### src/rtl/debounce_pkg.sv
// -----------------------------------------------------------------------------
// debounce_pkg
//
// Purpose:
//    Shared constants and helpers for the multi-signal debouncer slice.
//    It holds the default debounce and hold lengths and the width helpers
//    that size each channel's counters. It also defines the enum that
//    classifies a per-cycle commit decision.
//
// Contents:
//    DEFAULT_DEBOUNCE_COUNT  default consecutive stable cycles per commit
//    DEFAULT_HOLD_COUNT      default committed-active cycles before a hold
//    DEFAULT_SYNC_STAGES     default synchroniser depth
//    counterWidth()          width of a counter that runs 0 .. n-1
//    holdWidth()             width of a saturating counter that runs 0 .. n
//    commit_e                per-cycle level commit decision
// -----------------------------------------------------------------------------
package debounce_pkg;

   localparam int DEFAULT_DEBOUNCE_COUNT = 65_536;
   localparam int DEFAULT_HOLD_COUNT     = 1_000_000;
   localparam int DEFAULT_SYNC_STAGES    = 2;

   // A counter that only ever needs to reach n-1 fits in clog2(n) bits.
   // The result is never allowed to drop below one bit, so tiny counts
   // still produce a legal vector.
   function automatic int counterWidth(input int n);
      int w;
      w = $clog2(n);
      return (w < 1) ? 1 : w;
   endfunction

   // The hold counter saturates at n itself, so it needs clog2(n+1) bits.
   function automatic int holdWidth(input int n);
      int w;
      w = $clog2(n + 1);
      return (w < 1) ? 1 : w;
   endfunction

   typedef enum logic [1:0] {
      COMMIT_NONE = 2'b00,
      COMMIT_RISE = 2'b01,
      COMMIT_FALL = 2'b10
   } commit_e;

endpackage : debounce_pkg

### src/rtl/debounce_channel.sv
// -----------------------------------------------------------------------------
// debounce_channel
//
// Purpose:
//    Debounces one raw input. The raw input passes through a synchroniser
//    and has its polarity normalised to active-high. The channel then waits
//    for DEBOUNCE_COUNT consecutive cycles of disagreement with the
//    committed level before it flips that level. Each commit raises a
//    one-cycle rise or fall pulse. An optional long-press detector raises
//    one hold pulse after the level has been high for HOLD_COUNT cycles.
//
// Configuration:
//    MULTI_SIGNAL_DEBOUNCER_HOLD_EN  when defined, builds the hold counter.
//                                    Otherwise hold_o is tied low.
//
// Ports:
//    clk_i    in   1  clock, rising edge
//    rst_i    in   1  synchronous active-high reset
//    raw_i    in   1  raw input, may be asynchronous to clk_i
//    level_o  out  1  committed level, active-high
//    rise_o   out  1  one-cycle pulse on a commit to 1
//    fall_o   out  1  one-cycle pulse on a commit to 0
//    hold_o   out  1  one-cycle long-press pulse
// -----------------------------------------------------------------------------
module debounce_channel
   import debounce_pkg::*;
#(
   parameter int   DEBOUNCE_COUNT = DEFAULT_DEBOUNCE_COUNT,
   parameter int   SYNC_STAGES    = DEFAULT_SYNC_STAGES,
   parameter logic ACTIVE_LOW     = 1'b1,
   parameter int   HOLD_COUNT     = DEFAULT_HOLD_COUNT
) (
   input  logic clk_i,
   input  logic rst_i,
   input  logic raw_i,
   output logic level_o,
   output logic rise_o,
   output logic fall_o,
   output logic hold_o
);

   localparam int            CW       = counterWidth(DEBOUNCE_COUNT);
   localparam logic [CW-1:0] CNT_LAST = CW'(DEBOUNCE_COUNT - 1);

   // The raw level that counts as "not pressed" equals the polarity bit.
   // An active-low input idles high, and an active-high input idles low.
   localparam logic INACTIVE_RAW = ACTIVE_LOW;

   logic [SYNC_STAGES-1:0] sync_q;
   logic                   act;
   logic [CW-1:0]          debounceCnt_q, debounceCnt_d;
   logic                   level_q, level_d;
   logic                   rise_q, fall_q;
   commit_e                commit;

   // Synchroniser chain. Reset preloads the idle value so that an input
   // already held active at reset release is seen as a fresh change. That
   // change then has to travel the full synchroniser and debounce latency.
   always_ff @(posedge clk_i) begin
      if (rst_i) begin
         sync_q <= {SYNC_STAGES{INACTIVE_RAW}};
      end else begin
         sync_q <= {sync_q[SYNC_STAGES-2:0], raw_i};
      end
   end

   assign act = sync_q[SYNC_STAGES-1] ^ ACTIVE_LOW;

   // Debounce decision. Agreement with the committed level, or any reversion
   // during counting, clears the counter. Disagreement advances the counter.
   // On the cycle that would reach DEBOUNCE_COUNT, the level flips and the
   // counter restarts. The counter therefore never holds DEBOUNCE_COUNT.
   always_comb begin
      commit        = COMMIT_NONE;
      level_d       = level_q;
      debounceCnt_d = '0;
      if (act != level_q) begin
         if (debounceCnt_q == CNT_LAST) begin
            level_d = act;
            commit  = act ? COMMIT_RISE : COMMIT_FALL;
         end else begin
            debounceCnt_d = debounceCnt_q + 1'b1;
         end
      end
   end

   // Level, counter and edge pulses. The pulses are registered together
   // with the level, so each pulse coincides with the first cycle of the
   // new level.
   always_ff @(posedge clk_i) begin
      if (rst_i) begin
         level_q       <= 1'b0;
         debounceCnt_q <= '0;
         rise_q        <= 1'b0;
         fall_q        <= 1'b0;
      end else begin
         level_q       <= level_d;
         debounceCnt_q <= debounceCnt_d;
         rise_q        <= (commit == COMMIT_RISE);
         fall_q        <= (commit == COMMIT_FALL);
      end
   end

   assign level_o = level_q;
   assign rise_o  = rise_q;
   assign fall_o  = fall_q;

`ifdef MULTI_SIGNAL_DEBOUNCER_HOLD_EN
   localparam int            HW        = holdWidth(HOLD_COUNT);
   localparam logic [HW-1:0] HOLD_SAT  = HW'(HOLD_COUNT);
   localparam logic [HW-1:0] HOLD_FIRE = HW'(HOLD_COUNT - 1);

   logic [HW-1:0] holdCnt_q, holdCnt_d;
   logic          holdPulse_q, holdPulse_d;

   // Long-press detection. The counter counts committed-high cycles and
   // saturates at HOLD_COUNT, so the fire value is only crossed once per
   // press. A low level clears the counter, which re-arms the detector only
   // after a fall commit.
   always_comb begin
      holdCnt_d   = '0;
      holdPulse_d = 1'b0;
      if (level_q) begin
         holdPulse_d = (holdCnt_q == HOLD_FIRE);
         holdCnt_d   = (holdCnt_q == HOLD_SAT) ? holdCnt_q : holdCnt_q + 1'b1;
      end
   end

   // Hold counter and hold pulse registers.
   always_ff @(posedge clk_i) begin
      if (rst_i) begin
         holdCnt_q   <= '0;
         holdPulse_q <= 1'b0;
      end else begin
         holdCnt_q   <= holdCnt_d;
         holdPulse_q <= holdPulse_d;
      end
   end

   assign hold_o = holdPulse_q;
`else
   // Without long-press support there is no hold logic at all. The port
   // remains for a stable interface.
   localparam int unusedHoldCount = HOLD_COUNT;
   assign hold_o = 1'b0;
`endif

endmodule : debounce_channel

### src/rtl/multi_signal_debouncer.sv
// -----------------------------------------------------------------------------
// multi_signal_debouncer
//
// Purpose:
//    NUM_CH independent debounced inputs, each with its own polarity. Every
//    channel is a debounce_channel instance. The top level adds only the
//    combined event flag.
//
// Configuration:
//    MULTI_SIGNAL_DEBOUNCER_HOLD_EN  when defined, enables per-channel
//                                    long-press (hold) pulses. Otherwise
//                                    hold_pulse is tied to 0.
//
// Ports:
//    sys_clk     in   1       sole clock, rising edge
//    sys_rst     in   1       synchronous active-high reset
//    in_sig      in   NUM_CH  raw inputs, may be asynchronous
//    level       out  NUM_CH  debounced levels, active-high
//    rise_pulse  out  NUM_CH  one-cycle pulse on commit to 1
//    fall_pulse  out  NUM_CH  one-cycle pulse on commit to 0
//    any_event   out  1       OR of all rise and fall pulses
//    hold_pulse  out  NUM_CH  one-cycle long-press pulse
// -----------------------------------------------------------------------------
module multi_signal_debouncer
   import debounce_pkg::*;
#(
   parameter int                NUM_CH         = 4,
   parameter int                DEBOUNCE_COUNT = DEFAULT_DEBOUNCE_COUNT,
   parameter int                SYNC_STAGES    = DEFAULT_SYNC_STAGES,
   parameter logic [NUM_CH-1:0] IN_ACTIVE_LOW  = '1,
   parameter int                HOLD_COUNT     = DEFAULT_HOLD_COUNT
) (
   input  logic              sys_clk,
   input  logic              sys_rst,
   input  logic [NUM_CH-1:0] in_sig,
   output logic [NUM_CH-1:0] level,
   output logic [NUM_CH-1:0] rise_pulse,
   output logic [NUM_CH-1:0] fall_pulse,
   output logic              any_event,
   output logic [NUM_CH-1:0] hold_pulse
);

   // One fully independent debounce channel per input bit.
   for (genvar i = 0; i < NUM_CH; i++) begin : gChannel
      debounce_channel #(
         .DEBOUNCE_COUNT (DEBOUNCE_COUNT),
         .SYNC_STAGES    (SYNC_STAGES),
         .ACTIVE_LOW     (IN_ACTIVE_LOW[i]),
         .HOLD_COUNT     (HOLD_COUNT)
      ) u_channel (
         .clk_i   (sys_clk),
         .rst_i   (sys_rst),
         .raw_i   (in_sig[i]),
         .level_o (level[i]),
         .rise_o  (rise_pulse[i]),
         .fall_o  (fall_pulse[i]),
         .hold_o  (hold_pulse[i])
      );
   end

   // The pulses are already registered, so this flag lines up with them.
   assign any_event = |{rise_pulse, fall_pulse};

endmodule : multi_signal_debouncer

### config.mk
export PLATFORM = asap7
export DESIGN_NAME = multi_signal_debouncer
export DESIGN_NICKNAME = d
export VERILOG_FILES = /design/src/rtl/debounce_pkg.sv /design/src/rtl/debounce_channel.sv /design/src/rtl/multi_signal_debouncer.sv
export SDC_FILE = /design/constraint.sdc
export NUM_CORES = 1
export LEC_CHECK = 0
export BUFFER_PORTS_ARGS = -buffer_cell BUFx4_ASAP7_75t_R
export CAP_MARGIN = 0
export CELL_PAD_IN_SITES_DETAIL_PLACEMENT = 0
export CELL_PAD_IN_SITES_GLOBAL_PLACEMENT = 1
export CORE_UTILIZATION = 35
export CORNER = BC
export CTS_BUF_LIST = BUFx2_ASAP7_75t_R BUFx4_ASAP7_75t_R BUFx8_ASAP7_75t_R
export DETAILED_ROUTE_END_ITERATION = 8
export PLACE_DENSITY = 0.59
export SYNTH_ARGS = -nofsm -noshare
export SYNTH_HDL_FRONTEND = slang
export SYNTH_SLANG_ARGS = --single-unit
### constraint.sdc
# times in ps, capacitances in fF
create_clock -name sys_clk -period 253 [get_ports sys_clk]
set_clock_uncertainty 10 [all_clocks]
set_input_delay 12.65 -clock sys_clk [delete_from_list [all_inputs] [get_ports sys_clk]]
set_output_delay 12.65 -clock sys_clk [all_outputs]
set_load 0.5 [all_outputs]
==> flow_metrics.env, run 1 <==
export IMPL_status="finished, final reports clean"
export IMPL_rr_startpoint="gChannel[1].u_channel.debounceCnt_q[0]"
export IMPL_worstHoldEndpoint="gChannel[2].u_channel.sync_q[0]"
export IMPL_gr_usage_all_layers_pct=4.585
export IMPL_mostFrequentLayoutCells="DFFHQNx1, OAI21x1, AND3x1, BUFx4, AND2x2"
export IMPL_vdd_ir_drop_max_uv=2818
export IMPL_p_leak_nw=33.60
export IMPL_portBuffers=18
export IMPL_fmax_mhz=4511
export IMPL_seq_area_frac_synth_pct=48.29
export IMPL_cts_max_level=3
export IMPL_clk_pin_slew_worst_paths_ps=19
export IMPL_cts_path_max_buffers=2
export IMPL_grt_pass1_vias=2726
export IMPL_cp_cell_sequence="OR5x1 -> OR3x1 -> OA31x2 -> OA211x2"
export IMPL_fin_setup_tns_ps=0
export IMPL_rows=44
export IMPL_p_sw_share_pct=22.45
export IMPL_area_delta_synth_final_pct=9.887
export IMPL_critPathSlowestCell="DFFHQNx1"
export IMPL_arrival_ps=258
export IMPL_insertion_delay_ps=47
export IMPL_nets=377
export IMPL_grt_max_degree=17
export IMPL_power_density_nw_per_um2=14620
export IMPL_regToRegSetupSlack_ps=31
export IMPL_hp_start="in_sig[2]"
export IMPL_drv_slew=0
export IMPL_coreArea_um2=142.4
export IMPL_fin_cells=464
export IMPL_gr_usage_m3_pct=7.778
export IMPL_slew_headroom_pct=74.39
export IMPL_die_h_um=14.04
export IMPL_via_per_inst=6.073
export IMPL_ioPinCount=23
export IMPL_cts_root_buf="BUFx4"
export IMPL_drive_above_1_share_pct=37.50
export IMPL_path_class="register to register"
export IMPL_whs_ps=8.482
export IMPL_min_period_over_period_pct=87.61
export IMPL_nFillCells=671
export IMPL_tightest_slew_ps=81.95
export IMPL_numPlacedInstances=433
export IMPL_final_area_um2=55.74
export IMPL_crit_family="simple AND/OR/NAND/NOR gates"
export IMPL_routedWlPerCell_um=1.463
export IMPL_initial_core_util_pct=35.62
export IMPL_end_kind="register"
export IMPL_die_w_um=14.04
export IMPL_slowest_delay_ps=50
export IMPL_drtPass1Iterations=3
export IMPL_dieArea_um2=197.1
export IMPL_gr_total_overflow=0
export IMPL_synth_cell_types=30
export IMPL_clock_sinks=84
export IMPL_num_antenna_cells=0
export IMPL_postSynthAreaPerCell_um2=0.1453
export IMPL_holdPathStages=5
export IMPL_cts_buffers_inserted=9
export IMPL_grt_pass1_wl_um=1165
export IMPL_dr_first_iter_drc_count=59
export IMPL_p_int_uw=632.0
export IMPL_critical_path_buf_inv_count=0
export IMPL_cts_setup_buffers=0
export IMPL_startpoint_type="register"
export IMPL_yosysWarnings=1
export IMPL_report_final_setup_viol=0
export IMPL_rr_worst_depth=4
export IMPL_hold_viol_final=0
export IMPL_cap_violations=0
export IMPL_seqPwrFrac_pct=61.7
export IMPL_multi_input_area_um2=22.91
export IMPL_ys_ff_latch=84
export IMPL_cp_max_fo=15
export IMPL_grt_use_m4_pct=1.464
export IMPL_hpwl_um=471.9
export IMPL_final_common_cell="DFFHQNx1"
export IMPL_p_switching_uw=182.9
export IMPL_netlist_instances=349
export IMPL_regArea_um2=24.49
export IMPL_reg2reg_to="gChannel[1].u_channel.debounceCnt_q[14]"
export IMPL_finalWirelength_um=679
export IMPL_busiest_layer="M2"
export IMPL_worst_ep_required_time_ps=289
export IMPL_combPwrFrac_pct=2.4
export IMPL_grt_use_m2_pct=11.18
export IMPL_worstHoldPathType="primary input to register"
export IMPL_rsz0062_at_grt="no"
export IMPL_syn_area_um2=50.72
export IMPL_clkPwrFrac_pct=35.9
export IMPL_ant_nets=0
export IMPL_gp_congestion=0.4964
export IMPL_ctsResizeCount=0
export IMPL_dpl_cell_area_um2=53.11
export IMPL_num_vias=2818
export IMPL_drc=0
export IMPL_period_minus_slack_ps=221.7
export IMPL_cts_tree="built"
-- synthesized netlist by cell type --
library cell,n,area share [%]
OAI21x1,30,6.9
OA21x2,2,0.40
AOI21x1,1,0.23
AND4x1,5,1.0
OR3x1,19,3.3
OR3x2,1,0.20
OR3x4,1,0.26
BUFx2,21,3.0
OR5x1,6,1.4
OR4x2,2,0.46
AND3x1,27,4.7
DFFHQNx1,84,48
TIELOx1,1,0.086
OA31x2,2,0.86
NOR3x1,2,0.63
OA211x2,20,4.6
BUFx4f,1,0.23
AND2x2,24,4.1
INVx1,18,1.6
OR4x1,16,3.2
XNOR2x2,3,0.95
XOR2x2,15,4.7
OR2x2,16,2.8
AND5x1,1,0.23
OR2x4,1,0.23
AND4x2,1,0.23
NAND2x1,20,3.4
BUFx6f,4,1.1
NOR2x1,2,0.34
BUFx3,3,0.52
-- layer usage --
metal / routed length [µm] / vias to the layer above
M4: 28 / 16
M1: - / 1238
M2: 339 / 1511
M3: 291 / 53
M7: 0 / -
M6: 0 / 0
M5: 20 / 0
-- stage by stage --
step / utilization (%) / setup slack (ps) / power (mW)
detailed placement: 37.30 / 27.21 / 0.5372
CTS: 39.09 / 31.78 / 0.8212
global placement: 37.30 / 28.91 / 0.5372
floorplan: - / 42.91 / 0.5361
global route: 39.14 / 25.20 / 0.8362
finish: 39.14 / 31.33 / 0.8150
-- cells by family (layout without fill, tap and decap cells) --
| family | Yosys count | in the layout | synth area share, % |
|---|---|---|---|
| simple gates | 144 | 144 | 26.47 |
| flops | 84 | 84 | 48.29 |
| compound gates | 55 | 55 | 12.99 |
| buf+inv | 47 | 71 | 6.467 |
| other cells | 1 | 4 | 0.08623 |
| xor+xnor | 18 | 18 | 5.691 |
-- how the worst max path moves through the flow --
stage / start / to / slack (ps) / depth (start not counted)
2_1_floorplan: gChannel[1].u_channel.debounceCnt_q[0] / gChannel[1].u_channel.debounceCnt_q[10] / 43 / 5
3_3_place_gp: gChannel[1].u_channel.debounceCnt_q[0] / gChannel[1].u_channel.debounceCnt_q[11] / 29 / 4
3_5_place_dp: gChannel[1].u_channel.debounceCnt_q[0] / gChannel[1].u_channel.debounceCnt_q[12] / 27 / 4
4_1_cts: gChannel[1].u_channel.debounceCnt_q[0] / gChannel[1].u_channel.debounceCnt_q[14] / 32 / 4
5_1_grt: gChannel[1].u_channel.debounceCnt_q[0] / gChannel[1].u_channel.debounceCnt_q[14] / 25 / 4
6_report: gChannel[1].u_channel.debounceCnt_q[0] / gChannel[1].u_channel.debounceCnt_q[14] / 31 / 4
-- power groups by stage --
stage	registers, mW	logic [mW]	clock network [mW]
6_report	0.503	0.0198	0.292
5_1_grt	0.502	0.0210	0.313
4_1_cts	0.503	0.0195	0.299
3_5_place_dp	0.522	0.0148	0
3_3_place_gp	0.522	0.0149	0
2_1_floorplan	0.522	0.0141	0
-- worst min-delay path: stages --
cell and delay (ps):
BUFx2 10, BUFx4 17, BUFx2 12, OR2x2 14, BUFx2 12
-- state kept, by name, indices dropped and copies added, names as in the netlist --
name	count
gChannel.u_channel.debounceCnt_q	64
gChannel.u_channel.sync_q	8
gChannel.u_channel.fall_o	4
gChannel.u_channel.level_o	4
gChannel.u_channel.rise_o	4
-- layout make-up --
cell class | instances | share of cell area (%)
sequential | 84 | 43.94
multi-input combinational | 217 | 41.09
timing repair buffer | 37 | 5.885
tap | 88 | 4.604
clock buffer | 12 | 2.223
inverter | 18 | 1.413
clock inverter | 4 | 0.5231
tie | 4 | 0.3139
-- timing repair --
action	CTS	global route
endpoints found under the hold margin	7	1
endpoints found under the setup margin	0	0
hold buffers	14	1
Power figures use the tool's default switching activity.
==> run 2: changes to the inputs <==
--- a/config.mk
+++ b/config.mk
@@ -13,7 +13,7 @@
 export CORNER = BC
 export CTS_BUF_LIST = BUFx2_ASAP7_75t_R BUFx4_ASAP7_75t_R BUFx8_ASAP7_75t_R
 export DETAILED_ROUTE_END_ITERATION = 8
-export PLACE_DENSITY = 0.59
+export PLACE_DENSITY_LB_ADDON = 0.15
 export SYNTH_ARGS = -nofsm -noshare
 export SYNTH_HDL_FRONTEND = slang
 export SYNTH_SLANG_ARGS = --single-unit
==> constraint.sdc (replaced) <==
# times in ps, capacitances in fF
create_clock -name sys_clk -period 253 [get_ports sys_clk]
set_clock_uncertainty 10 [all_clocks]
set_input_delay 25.3 -clock sys_clk [delete_from_list [all_inputs] [get_ports sys_clk]]
set_output_delay 25.3 -clock sys_clk [all_outputs]
set_load 0.5 [all_outputs]
==> run 2 against run 1 <==
Against the previous run: setup slack improved by 1.3 ps; critical path depth did not move; sequential share of layout area fell by 0.092 points; non-clock buffer count did not move; die area did not move; sequential cell count did not move; clock-buffer cell count did not move; register-to-register slack barely moved; largest cell class unchanged; via count rose by 1.3%; fmax rose by 0.61%; first-iteration DRC count fell by 3.4%.
==> flow_metrics.env, run 2 (same netlist as run 1, synthesis figures left out) <==
export IMPL_status="finished, final reports clean"
export IMPL_regToRegSetupSlack_ps=33
export IMPL_rr_startpoint="gChannel[1].u_channel.debounceCnt_q[0]"
export IMPL_ioPinCount=23
export IMPL_grt_pass1_wl_um=1157
export IMPL_clock_sinks=84
export IMPL_cts_tree="built"
export IMPL_dr_first_iter_drc_count=57
export IMPL_vdd_ir_drop_max_uv=4234
export IMPL_total_power_uw=826.3
export IMPL_arrival_ps=251
export IMPL_finalWirelength_um=685
export IMPL_cts_buffers_inserted=9
export IMPL_power_density_nw_per_um2=14790
export IMPL_gr_usage_all_layers_pct=4.646
export IMPL_largest_register_ffs=64
export IMPL_gr_total_overflow=0
export IMPL_grt_pass1_vias=2651
export IMPL_hold_buffers=13
export IMPL_gp_congestion=0.4976
export IMPL_startpoint_type="register"
export IMPL_final_common_cell="DFFHQNx1"
export IMPL_reg2reg_to="gChannel[1].u_channel.debounceCnt_q[10]"
export IMPL_ant_nets=0
export IMPL_cts_setup_buffers=0
export IMPL_area_delta_synth_final_pct=10.12
export IMPL_largest_register="gChannel.u_channel.debounceCnt_q"
export IMPL_cts_path_max_buffers=2
export IMPL_rr_worst_depth=4
export IMPL_path_class="register to register"
export IMPL_slew_headroom_pct=82.55
export IMPL_rows=44
export IMPL_tightest_slew_ps=55.83
export IMPL_cts_root_buf="BUFx4"
export IMPL_period_minus_slack_ps=220.3
export IMPL_num_vias=2856
export IMPL_via_per_inst=6.155
export IMPL_dieArea_um2=197.1
export IMPL_hp_start="sys_rst"
export IMPL_drc=0
export IMPL_rsz0062_at_grt="no"
export IMPL_report_final_setup_viol=0
export IMPL_holdPathStages=4
export IMPL_ctsResizeCount=0
export IMPL_coreArea_um2=142.4
export IMPL_initial_core_util_pct=35.62
export IMPL_min_period_over_period_pct=87.09
export IMPL_worst_ep_required_time_ps=283
export IMPL_hold_viol_final=0
export IMPL_routedWlPerCell_um=1.476
export IMPL_mostFrequentLayoutCells="DFFHQNx1, OAI21x1, AND3x1, BUFx4, AND2x2"
export IMPL_hpwl_um=470.4
export IMPL_cap_violations=0
export IMPL_clk_pin_slew_worst_paths_ps=18
export IMPL_cp_max_fo=9
export IMPL_worstHoldPathType="primary input to register"
export IMPL_drive_above_1_share_pct=37.50
export IMPL_fmax_mhz=4539
export IMPL_end_kind="register"
export IMPL_drv_slew=0
export IMPL_die_h_um=14.04
export IMPL_die_w_um=14.04
export IMPL_grt_max_degree=17
export IMPL_insertion_delay_ps=48
export IMPL_num_antenna_cells=0
export IMPL_drtPass1Iterations=2
export IMPL_portBuffers=18
export IMPL_fin_setup_tns_ps=0
export IMPL_nets=377
export IMPL_reg_top3="gChannel.u_channel.debounceCnt_q x64, gChannel.u_channel.sync_q x8"
export IMPL_p_leak_nw=33.82
export IMPL_worstHoldEndpoint="gChannel[3].u_channel.fall_o"
export IMPL_cts_max_level=3
[run 2: cell count changes in the layout (fill, tap and decap cells not counted)]
cell   delta
BUFx8     +1
INVx3     -1
BUFx2     -3
INVx2     +1
BUFx3     +2
[run 2: worst max-delay path, stage by stage, from the launching register on]
cell	delay, ps
DFFHQNx1	50
OR5x1	45
OR5x1	59
XOR2x2	34
AND2x2	14
[run 2: through the flow]
step                      cell area, µm²  hold slack, ps  utilization [%]  worst slack, ps  std cells
after global placement             53.29           20.96            37.42            31.64        435
after detailed placement           53.29           20.87            37.42            30.75        435
final                              55.86           9.189            39.22            32.67        464
after floorplan                    50.86           19.85                -            42.91        352
after global routing               55.86           5.685            39.22            26.76        464
after CTS                          55.86           5.213            39.22            32.80        464
[run 2: routing by layer]
metal	wire length [µm]	part of all wire [%]	global-route usage [%]	vias to the layer above
M1	-	-	-	1238
M2	330	48	10.97	1538
M3	293	43	7.512	58
M4	34	5.0	1.891	22
M5	26	3.8	2.738	0
M6	0	0	0	0
M7	0	0	0	-
[run 2: layout make-up]
cell class | instances | area (µm²)
well taps | 88 | 2.566
multi-input cells | 217 | 22.91
repair buffers | 37 | 3.310
inverters | 18 | 0.7873
tie cells | 4 | 0.1750
fillers | 696 | 86.56
clock inverters | 4 | 0.2770
clock buffers | 12 | 1.341
flip-flops and latches | 84 | 24.49
[run 2: report_power, final]
part | internal, mW | switching, mW
clock network | 0.132 | 0.171
logic | 0.0113 | 0.00815
registers | 0.500 | 0.00290
[run 2: worst max-delay path by stage]
stage | startpoint | endpoint | depth (start not counted)
CTS | gChannel[1].u_channel.debounceCnt_q[0] | gChannel[1].u_channel.debounceCnt_q[10] | 4
finish | gChannel[1].u_channel.debounceCnt_q[0] | gChannel[1].u_channel.debounceCnt_q[10] | 4
detailed placement | gChannel[1].u_channel.debounceCnt_q[0] | gChannel[1].u_channel.debounceCnt_q[10] | 4
global placement | gChannel[1].u_channel.debounceCnt_q[0] | gChannel[1].u_channel.debounceCnt_q[10] | 4
global route | gChannel[1].u_channel.debounceCnt_q[0] | gChannel[1].u_channel.debounceCnt_q[10] | 4
floorplan | gChannel[1].u_channel.debounceCnt_q[0] | gChannel[1].u_channel.debounceCnt_q[10] | 5
==> run 3: changes to the inputs <==
--- a/config.mk
+++ b/config.mk
@@ -14,6 +14,7 @@
 export CTS_BUF_LIST = BUFx2_ASAP7_75t_R BUFx4_ASAP7_75t_R BUFx8_ASAP7_75t_R
 export DETAILED_ROUTE_END_ITERATION = 8
 export PLACE_DENSITY_LB_ADDON = 0.15
+export RECOVER_POWER = 50
 export SYNTH_ARGS = -nofsm -noshare
 export SYNTH_HDL_FRONTEND = slang
 export SYNTH_SLANG_ARGS = --single-unit
==> run 3 against run 2 <==
Against the previous run: register-to-register slack is essentially flat; final area fell by 0.10%; sequential cell count did not move; sequential share of layout area about the same; critical path depth is the same; combinational power about the same; via count stayed put; total power about the same; final cell count did not move; hold slack unchanged; fmax is the same; critical path type unchanged.
==> flow_metrics.env, run 3 (same netlist as run 1, synthesis figures left out) <==
export IMPL_status="finished, final reports clean"
export IMPL_min_period_over_period_pct=87.09
export IMPL_clock_sinks=84
export IMPL_worst_ep_required_time_ps=283
export IMPL_clk_pin_slew_worst_paths_ps=18
export IMPL_cts_tree="built"
export IMPL_arrival_ps=251
export IMPL_drtPass1Iterations=2
export IMPL_path_class="register to register"
export IMPL_cts_setup_buffers=0
export IMPL_total_power_uw=826.1
export IMPL_drc=0
export IMPL_area_delta_synth_final_pct=10.00
export IMPL_gr_usage_m3_pct=7.512
export IMPL_grt_use_m2_pct=10.97
export IMPL_period_minus_slack_ps=220.3
export IMPL_critical_path_startpoint="gChannel[1].u_channel.debounceCnt_q[0]"
export IMPL_regArea_um2=24.49
export IMPL_num_vias=2856
export IMPL_gr_usage_all_layers_pct=4.646
export IMPL_cp_cell_sequence="OR5x1 -> OR5x1 -> XOR2x2 -> AND2x2"
export IMPL_power_density_nw_per_um2=14810
export IMPL_cts_max_level=3
export IMPL_initial_core_util_pct=35.62
export IMPL_drv_slew=0
export IMPL_portBuffers=18
export IMPL_critPathMostFrequentCell="OR5x1"
export IMPL_die_h_um=14.04
export IMPL_end_kind="register"
export IMPL_finalWirelength_um=685
export IMPL_critPathSlowestCell="OR5x1"
export IMPL_via_per_inst=6.155
export IMPL_rsz0062_at_grt="no"
export IMPL_tightest_slew_ps=55.83
export IMPL_fmax_mhz=4539
export IMPL_critical_path_buf_inv_count=0
export IMPL_startpoint_type="register"
export IMPL_cts_path_max_buffers=2
export IMPL_routedWlPerCell_um=1.476
export IMPL_multi_input_area_um2=22.89
export IMPL_reg2reg_to="gChannel[1].u_channel.debounceCnt_q[10]"
export IMPL_crit_family="simple AND/OR/NAND/NOR gates"
export IMPL_dieArea_um2=197.1
export IMPL_cts_root_buf="BUFx4"
export IMPL_gr_total_overflow=0
export IMPL_die_w_um=14.04
export IMPL_hold_viol_final=0
export IMPL_regToRegSetupSlack_ps=33
export IMPL_nets=377
export IMPL_p_leak_nw=33.65
export IMPL_rows=44
export IMPL_ioPinCount=23
export IMPL_hpwl_um=470.4
export IMPL_cp_max_fo=9
export IMPL_cts_buffers_inserted=9
export IMPL_grt_pass1_vias=2651
export IMPL_fin_setup_tns_ps=0
export IMPL_hp_start="sys_rst"
export IMPL_ant_nets=0
export IMPL_grt_max_degree=17
export IMPL_slew_headroom_pct=82.55
export IMPL_grt_use_m4_pct=1.891
export IMPL_reg_top3="gChannel.u_channel.debounceCnt_q x64, gChannel.u_channel.sync_q x8"
export IMPL_worst_path_stages=4
export IMPL_rr_worst_depth=4
export IMPL_busiest_layer="M2"
export IMPL_grt_pass1_wl_um=1157
export IMPL_insertion_delay_ps=48
export IMPL_vdd_ir_drop_max_uv=4234
export IMPL_num_antenna_cells=0
export IMPL_report_final_setup_viol=0
export IMPL_crit_end="gChannel[1].u_channel.debounceCnt_q[10]"
export IMPL_rr_startpoint="gChannel[1].u_channel.debounceCnt_q[0]"
export IMPL_slowest_delay_ps=59
export IMPL_drive_above_1_share_pct=37.23
export IMPL_largest_register="gChannel.u_channel.debounceCnt_q"
export IMPL_cap_violations=0
export IMPL_nFillCells=699
export IMPL_mostFrequentLayoutCells="DFFHQNx1, OAI21x1, AND3x1, BUFx4, AND2x2"
export IMPL_largest_register_ffs=64
export IMPL_dr_first_iter_drc_count=57
export IMPL_gp_congestion=0.4976
export IMPL_final_common_cell="DFFHQNx1"
export IMPL_worstHoldPathType="primary input to register"
export IMPL_coreArea_um2=142.4
[run 3: layout make-up]
| class | count | share of cell area, % |
|---|---|---|
| clock inverters | 4 | 0.4965 |
| repair buffers | 37 | 5.853 |
| inverters | 18 | 1.411 |
| tie cells | 4 | 0.3136 |
| flip-flops and latches | 84 | 43.90 |
| clock buffers | 12 | 2.404 |
| well taps | 88 | 4.599 |
| multi-input cells | 217 | 41.02 |
[run 3: worst min path at each step]
stage | cells after the start | to
final | 4 | gChannel[3].u_channel.fall_o
after floorplan | 1 | gChannel[0].u_channel.sync_q[0]
after detailed placement | 1 | gChannel[0].u_channel.sync_q[1]
after global routing | 4 | gChannel[3].u_channel.fall_o
after global placement | 1 | gChannel[2].u_channel.sync_q[1]
after CTS | 4 | gChannel[3].u_channel.fall_o
[run 3: stage by stage]
| step | cell area [µm²] | setup slack [ps] | util, % | instances | hold slack [ps] |
|---|---|---|---|---|---|
| floorplan | 50.86 | 42.91 | - | 352 | 19.85 |
| global placement | 53.29 | 31.64 | 37.42 | 435 | 20.96 |
| detailed placement | 53.29 | 30.75 | 37.42 | 435 | 20.87 |
| CTS | 55.86 | 32.80 | 39.22 | 464 | 5.213 |
| global route | 55.80 | 26.76 | 39.18 | 464 | 5.685 |
| finish | 55.80 | 32.67 | 39.18 | 464 | 9.189 |
[run 3: per-layer routing]
layer	vias up	wire length (µm)	share of wire, %
M1	1238	-	-
M2	1538	331	48
M3	58	293	43
M4	22	34	5.0
M5	0	26	3.8
M6	0	0	0
M7	-	0	0
[run 3: power breakdown]
part / internal [mW] / switching, mW / total, mW
Sequential: 0.500 / 0.00290 / 0.503
Clock: 0.132 / 0.171 / 0.304
Combinational: 0.0112 / 0.00814 / 0.0194
Total: 0.644 / 0.182 / 0.826
[run 3: timing repair]
item	4_1_cts	5_1_grt
hold buffers	13	0
gates resized for setup	0	0
hold endpoints to repair	7	0
[run 3: tightest hold or removal path: stages]
cell and delay, ps:
BUFx2 10, BUFx4 20, OR5x1 17, INVx1 5
